**src/rtl/lut_banked_dm_if.sv**
```systemverilog
// lut_banked_dm_if
//   Bundles the lookup, table-write, status and statistics signals of
//   lut_banked_dm.
//   master : drives LookupReq/EntryReg/MuxReg and WrEn/WrBank/WrEntry/WrData,
//            observes Target/LookupValid/Miss/Busy/LookupCount/MissCount.
//   slave  : the LUT itself (opposite directions).
interface lut_banked_dm_if #(
  parameter int W = 8
);
  logic         LookupReq;
  logic [W-1:0] EntryReg;
  logic [W-1:0] MuxReg;
  logic [W-1:0] Target;
  logic         LookupValid;
  logic         Miss;
  logic         WrEn;
  logic [W-1:0] WrBank;
  logic [W-1:0] WrEntry;
  logic [W-1:0] WrData;
  logic         Busy;
  logic [15:0]  LookupCount;
  logic [15:0]  MissCount;

  modport master (
    output LookupReq, EntryReg, MuxReg, WrEn, WrBank, WrEntry, WrData,
    input  Target, LookupValid, Miss, Busy, LookupCount, MissCount
  );

  modport slave (
    input  LookupReq, EntryReg, MuxReg, WrEn, WrBank, WrEntry, WrData,
    output Target, LookupValid, Miss, Busy, LookupCount, MissCount
  );
endinterface

```
**src/rtl/lut_banked_dm.sv**
```systemverilog
// lut_banked_dm
//   Runtime-loadable banked LUT mapping (MuxReg = bank, EntryReg = entry) to a
//   DataMem address. After reset the table fills itself with the default image
//   (one entry per cycle, Busy high), then serves registered lookups with a
//   one-cycle LookupValid pulse and accepts single-entry rewrites.
//   Ports:
//     Clk    : clock
//     Reset  : asynchronous, active-low reset
//     bus    : lut_banked_dm_if.slave (lookup request/response, table write,
//              Busy, optional statistics counters)
//   Optional feature macro: LUT_BANKED_STATS_EN enables the saturating
//   LookupCount/MissCount counters; otherwise both read as constant 0.
module lut_banked_dm #(
  parameter int           W        = 8,
  parameter int           BANKS    = 2,
  parameter int           ENTRIES  = 16,
  parameter logic [W-1:0] MISS_VAL = W'(8'hFF)
) (
  input logic             Clk,
  input logic             Reset,
  lut_banked_dm_if.slave  bus
);
  localparam int DEPTH = BANKS * ENTRIES;
  localparam int AW    = (DEPTH > 1) ? $clog2(DEPTH) : 1;

  typedef enum logic {INIT, RUN} state_t;

  state_t        stateReg, stateNext;
  logic [AW-1:0] initAddrReg, initAddrNext;
  logic [AW-1:0] initBankReg, initBankNext;
  logic [AW-1:0] initEntryReg, initEntryNext;
  logic          initWe;

  logic [W-1:0]  mem [DEPTH];
  logic          memWe;
  logic [AW-1:0] memAddr;
  logic [W-1:0]  memData;

  logic          lkAccept, lkMiss;
  logic [AW-1:0] lkAddr;
  logic          wrAccept;
  logic [AW-1:0] wrAddr;

  logic [W-1:0]  targetReg;
  logic          lookupValidReg, missReg;

  // Default image. Bank 1 holds s minus the number of powers of two <= s,
  // except entry 0 and exact powers of two which hold 0x0C.
  function automatic logic [W-1:0] defaultVal(input int bank, input int entry);
    int           pow2Count;
    logic [W-1:0] val;
    pow2Count = 0;
    for (int k = 0; k < 31; k++) begin
      if ((1 << k) <= entry) pow2Count++;
    end
    if (bank == 0) begin
      val = (entry == 0) ? '0 : W'(8'h0D);
    end else if (bank == 1) begin
      val = (entry == 0 || (entry & (entry - 1)) == 0) ? W'(8'h0C) : W'(entry - pow2Count);
    end else begin
      val = MISS_VAL;
    end
    return val;
  endfunction

  // Full-width range checks: upper index bits must not alias into the table.
  always_comb begin
    lkMiss   = !(32'(bus.MuxReg) < BANKS && 32'(bus.EntryReg) < ENTRIES);
    lkAddr   = AW'(32'(bus.MuxReg) * ENTRIES + 32'(bus.EntryReg));
    lkAccept = bus.LookupReq && (stateReg == RUN);
    wrAddr   = AW'(32'(bus.WrBank) * ENTRIES + 32'(bus.WrEntry));
    wrAccept = bus.WrEn && (stateReg == RUN) &&
               32'(bus.WrBank) < BANKS && 32'(bus.WrEntry) < ENTRIES;
  end

  // Init sweep FSM: state and pointers.
  always_ff @(posedge Clk or negedge Reset) begin
    if (!Reset) begin
      stateReg     <= INIT;
      initAddrReg  <= '0;
      initBankReg  <= '0;
      initEntryReg <= '0;
    end else begin
      stateReg     <= stateNext;
      initAddrReg  <= initAddrNext;
      initBankReg  <= initBankNext;
      initEntryReg <= initEntryNext;
    end
  end

  always_comb begin
    stateNext     = stateReg;
    initAddrNext  = initAddrReg;
    initBankNext  = initBankReg;
    initEntryNext = initEntryReg;
    initWe        = 1'b0;
    case (stateReg)
      INIT: begin
        initWe = 1'b1;
        if (initAddrReg == AW'(DEPTH - 1)) begin
          stateNext     = RUN;
          initAddrNext  = '0;
          initBankNext  = '0;
          initEntryNext = '0;
        end else begin
          initAddrNext = initAddrReg + AW'(1);
          if (initEntryReg == AW'(ENTRIES - 1)) begin
            initEntryNext = '0;
            initBankNext  = initBankReg + AW'(1);
          end else begin
            initEntryNext = initEntryReg + AW'(1);
          end
        end
      end
      default: ;
    endcase
  end

  // Single write port shared by the init sweep and runtime reprogramming;
  // the two never overlap because runtime writes need RUN.
  always_comb begin
    memWe   = initWe | wrAccept;
    memAddr = initWe ? initAddrReg : wrAddr;
    memData = initWe ? defaultVal(32'(initBankReg), 32'(initEntryReg)) : bus.WrData;
  end

  always_ff @(posedge Clk) begin
    if (memWe) mem[memAddr] <= memData;
  end

  // Registered read: a write to the same entry on the same edge lands after
  // the read, so the lookup sees the old contents.
  always_ff @(posedge Clk or negedge Reset) begin
    if (!Reset) begin
      targetReg      <= '0;
      lookupValidReg <= 1'b0;
      missReg        <= 1'b0;
    end else begin
      lookupValidReg <= lkAccept;
      if (lkAccept) begin
        missReg   <= lkMiss;
        targetReg <= lkMiss ? MISS_VAL : mem[lkAddr];
      end
    end
  end

  assign bus.Target      = targetReg;
  assign bus.LookupValid = lookupValidReg;
  assign bus.Miss        = missReg;
  assign bus.Busy        = (stateReg == INIT);

`ifdef LUT_BANKED_STATS_EN
  logic [15:0] lookupCountReg, missCountReg;

  always_ff @(posedge Clk or negedge Reset) begin
    if (!Reset) begin
      lookupCountReg <= '0;
      missCountReg   <= '0;
    end else if (lkAccept) begin
      if (lookupCountReg != 16'hFFFF) lookupCountReg <= lookupCountReg + 16'd1;
      if (lkMiss && missCountReg != 16'hFFFF) missCountReg <= missCountReg + 16'd1;
    end
  end

  assign bus.LookupCount = lookupCountReg;
  assign bus.MissCount   = missCountReg;
`else
  assign bus.LookupCount = '0;
  assign bus.MissCount   = '0;
`endif
endmodule

```
**src/flat_wrapper.sv**
```systemverilog
// flat-port wrapper written by rule: the top's interface ports become plain ports
module lut_banked_dm_flat 
#(
  parameter int           W        = 8,
  parameter int           BANKS    = 2,
  parameter int           ENTRIES  = 16,
  parameter logic [W-1:0] MISS_VAL = W'(8'hFF)
)
  (Clk, Reset, bus_LookupReq, bus_EntryReg, bus_MuxReg, bus_WrEn, bus_WrBank, bus_WrEntry, bus_WrData, bus_Target, bus_LookupValid, bus_Miss, bus_Busy, bus_LookupCount, bus_MissCount);
  lut_banked_dm_if #(.W(W)) bus_i ();
  input logic Clk;
  input logic Reset;
  input wire logic [$bits(bus_i.LookupReq)-1:0] bus_LookupReq;
  input wire logic [$bits(bus_i.EntryReg)-1:0] bus_EntryReg;
  input wire logic [$bits(bus_i.MuxReg)-1:0] bus_MuxReg;
  input wire logic [$bits(bus_i.WrEn)-1:0] bus_WrEn;
  input wire logic [$bits(bus_i.WrBank)-1:0] bus_WrBank;
  input wire logic [$bits(bus_i.WrEntry)-1:0] bus_WrEntry;
  input wire logic [$bits(bus_i.WrData)-1:0] bus_WrData;
  output wire logic [$bits(bus_i.Target)-1:0] bus_Target;
  output wire logic [$bits(bus_i.LookupValid)-1:0] bus_LookupValid;
  output wire logic [$bits(bus_i.Miss)-1:0] bus_Miss;
  output wire logic [$bits(bus_i.Busy)-1:0] bus_Busy;
  output wire logic [$bits(bus_i.LookupCount)-1:0] bus_LookupCount;
  output wire logic [$bits(bus_i.MissCount)-1:0] bus_MissCount;
  assign bus_i.LookupReq = bus_LookupReq;
  assign bus_i.EntryReg = bus_EntryReg;
  assign bus_i.MuxReg = bus_MuxReg;
  assign bus_i.WrEn = bus_WrEn;
  assign bus_i.WrBank = bus_WrBank;
  assign bus_i.WrEntry = bus_WrEntry;
  assign bus_i.WrData = bus_WrData;
  assign bus_Target = bus_i.Target;
  assign bus_LookupValid = bus_i.LookupValid;
  assign bus_Miss = bus_i.Miss;
  assign bus_Busy = bus_i.Busy;
  assign bus_LookupCount = bus_i.LookupCount;
  assign bus_MissCount = bus_i.MissCount;
  lut_banked_dm #(.W(W), .BANKS(BANKS), .ENTRIES(ENTRIES), .MISS_VAL(MISS_VAL)) u_core (.Clk(Clk), .Reset(Reset), .bus(bus_i));
endmodule
```
**config.mk**
```make
export PLATFORM = ihp-sg13g2
export DESIGN_NAME = lut_banked_dm_flat
export DESIGN_NICKNAME = d
export VERILOG_FILES = /design/src/rtl/lut_banked_dm_if.sv /design/src/rtl/lut_banked_dm.sv /design/src/flat_wrapper.sv
export SDC_FILE = /design/constraint.sdc
export NUM_CORES = 1
export LEC_CHECK = 0
export BUFFER_PORTS_ARGS = -buffer_cell sg13g2_buf_2
export CAP_MARGIN = 15
export CORE_UTILIZATION = 35
export DETAILED_ROUTE_END_ITERATION = 6
export GPL_ROUTABILITY_DRIVEN = 0
export REMOVE_ABC_BUFFERS = 1
export SLEW_MARGIN = 15
export SYNTH_ARGS = -nofsm -noshare
export SYNTH_HDL_FRONTEND = slang
export SYNTH_SLANG_ARGS = --single-unit
```
**constraint.sdc**
```tcl
create_clock -name Clk -period 1.4 [get_ports Clk]
set_input_delay 0.21 -clock Clk [delete_from_list [all_inputs] [get_ports Clk]]
set_output_delay 0.21 -clock Clk [all_outputs]
set_load 0.01 [all_outputs]
```
==> reports/summary.txt <==
Antenna-violating nets left - 0
Cts hold-fix bufs - 0
Final Max Tran Viols - 0
CP Cell Sequence - buf_2 -> nor2b_1 -> o21ai_1 -> nand4_1 -> nand2_1 -> mux2_1 -> buf_8 -> buf_4 -> mux2_1
Tapcells - 0
Worst-Skew Late Latency - 0.31 ns
Drc violations - 0
Leakage power - 2690 nW
Worst clock skew - 0.00933 ns
Post-placement cell area - 29,400 um^2
I/O pin cnt - 87
HPWL after DPL - 38,500 um
Setup_tns - 0 ns
Fin util - 44.8%
Metal3 Routed Length - 22,700 um
Placed insts - 1,654
Crit share post-route - 94.6%
RSZ-0062 raised after global routing - yes
Gr usage total - 7.07%
Die ar. - 92,600 um^2
DP Worst Slack - -0.111 ns
CP endpoint kind - flip-flop
Most frequent cell after synthesis - dfrbpq_1
Most frequent CP cell - mux2_1
Register bit count reported by yosys - 282
Num Clock Sinks - 282
Req. time, crit path - 1.58 ns
Finished Layout Cells - 1,714
Final Hold Viols - 0
Synth area leaders - dfrbpq_1, mux2_1, o21ai_1
Post-DR vias/cell - 5.77
Core Area - 71,100 um^2
Reg clk slew, reported paths - 0.03 ns
WS Path Type - reg -> reg
Routed wl Metal4 - 1010 um
YS warnings - 1
Fmax - 755 MHz
Reg2reg setup slack - 0.08 ns
Startpoint class of the critical path - flip-flop
Max stage delay on crit path - 0.21 ns
Die Ht - 304 um
Filler cell count - 4,059
Drt pass-1 iters - 5
Reg-to-reg startpoint - u_core.initEntryReg[2]$_DFFE_PN0N_
Peak supply drop - 10,200 uV
Worst Tran Pin Value - 0.326 ns
CTS tree - done
Critical path origin - u_core.initEntryReg[2]$_DFFE_PN0N_
Largest net degree at the start of global routing - 9
Wire length on Metal2 - 27,500 um
H-tree depth - 3
Power per cell area - 583 nW/um^2
DRT iter0 DRCs - 548
Hold slack - 0.170 ns
Unique masters post-synth - 31
Final Total Pwr - 18.6 mW
Clk buf depth - 3
Min cycle time layout - 1.32 ns
Leading area contributor after synthesis - dfrbpq_1
Final setup viols - 0
Post-Syn Area - 25,400 um^2
Antenna violations before repair - 0
Share of cells above drive strength 1 - 15.5%
Worst min path class - in -> async
Crit-path slowest cell - dfrbpq_2
Die Wd - 304 um
Most frequently used flop master after synthesis - dfrbpq_1
CP arrival - 1.51 ns
P&R area growth vs syn - 25.5%
PnR worst setup slack - 0.0761 ns
Avg Inst Size Synth - 20.3 um^2
Mapped Cells - 1,249
Status - finished, final reports clean
Initial Utilization - 35.7%
CTS root buf - buf_8
Post-synthesis sequential area ratio - 54.4%
Max-fanout violation count - 0
Nets - 1,755
Max Cap Viol - 0
Crit-path max FO - 8
# rows - 70
Relative slew slack - 87.0%
Total Wirelength - 51,200 um
WL/cell - 29.9 um
Buffers on Ports - 54
Reg2reg end - u_core.mem[9][0]$_DFFE_PP_
Fin area - 31,900 um^2
GRT Residual Overflow - 0
Reg2Reg Depth - 9
Number of global-route vias before repair - 10,400
Synth top area share - 54.4%
CTS buffer count - 45
N_diodes - 0
First-pass GRT wire length - 75,700 um
Vias post-DR - 9,892
Top post-synthesis cells by count - dfrbpq_1, mux2_1, o21ai_1, nand2b_1, buf_1
[worst max-delay path by stage]
stage | end | slack [ns] | depth (start not counted)
floorplan | u_core.mem[0][1]$_DFFE_PP_ | -0.46 | 5
CTS | u_core.mem[16][1]$_DFFE_PP_ | 0.004 | 8
global route | u_core.mem[10][2]$_DFFE_PP_ | -0.04 | 9
detailed placement | u_core.mem[13][2]$_DFFE_PP_ | -0.11 | 9
finish | u_core.mem[9][0]$_DFFE_PP_ | 0.08 | 9
global placement | u_core.mem[13][0]$_DFFE_PP_ | -0.15 | 9
[cell usage in the layout (no fill, tap or decap), types with 5 or more instances in the layout]
cell type,count
o21ai_1,127
buf_4,23
buf_1,94
or4_1,5
nor2_2,6
dfrbpq_2,5
dfrbpq_1,277
a22oi_1,64
inv_1,25
nand2_1,52
a21oi_1,33
buf_16,44
buf_2,100
nand3_1,11
tielo,32
nor2b_1,13
nor3_1,6
nor2_1,19
mux2_1,266
tiehi,256
mux4_1,14
buf_8,76
nand2b_1,111
and2_1,11
xnor2_1,7
[kinds of logic (layout without fill, tap and decap cells)]
| kind of cell | after synthesis | after routing | synth area share, % |
|---|---|---|---|
| muxes | 280 | 280 | 21.1 |
| AOI/OAI and AO/OA | 230 | 230 | 8.72 |
| DFF | 282 | 282 | 54.4 |
| xor gates and xnor gates | 8 | 8 | 0.457 |
| other | 2 | 288 | 0.0572 |
| buffers and inverters | 183 | 362 | 5.99 |
| and+or+nand+nor | 264 | 264 | 9.27 |
[layer usage]
| metal | track usage, % | share of wire, % |
|---|---|---|
| Metal2 | 17.0 | 54 |
| Metal3 | 11.7 | 44 |
| Metal4 | 0.147 | 2.0 |
| Metal5 | 0 | 0 |
[state kept, by name, indices dropped and copies added, names as in the netlist]
signal / flops
u_core.bus.LookupValid: 1
u_core.bus.Miss: 1
u_core.bus.Target: 8
u_core.initAddrReg: 5
u_core.initBankReg: 5
u_core.initEntryReg: 5
u_core.mem: 256
u_core.stateReg: 1
[report_power, final]
part           internal, mW  switching, mW
logic                 0.363          0.524
registers              10.6       0.000524
clock network          4.71           2.43
[cell type report]
type | count | area, um^2 | share of cell area (%)
Timing Repair Buffer | 287 | 3640 | 11.4
Clock buffer | 50 | 2070 | 6.50
Sequential cell | 282 | 13800 | 43.4
Multi-Input combinational cell | 782 | 10100 | 31.7
Tie cell | 288 | 2090 | 6.56
Inverter | 25 | 136 | 0.427
[critical path: cells and delay by family (launching register included)]
kind | cells | cell delay (ns)
multiplexers | 2 | 0.24
AND/OR/NAND/NOR | 3 | 0.33
buffers and inverters | 3 | 0.34
flip-flops | 1 | 0.21
AO/OA/AOI/OAI | 1 | 0.08
[timing repair]
| item | in CTS | in global routing |
|---|---|---|
| resized for setup | 7 | 42 |
| setup buffers | 0 | 10 |
| endpoints found under the setup margin | 59 | 188 |
| pin swaps | 1 | 11 |
No activity file was read; power rests on OpenSTA's default activity.
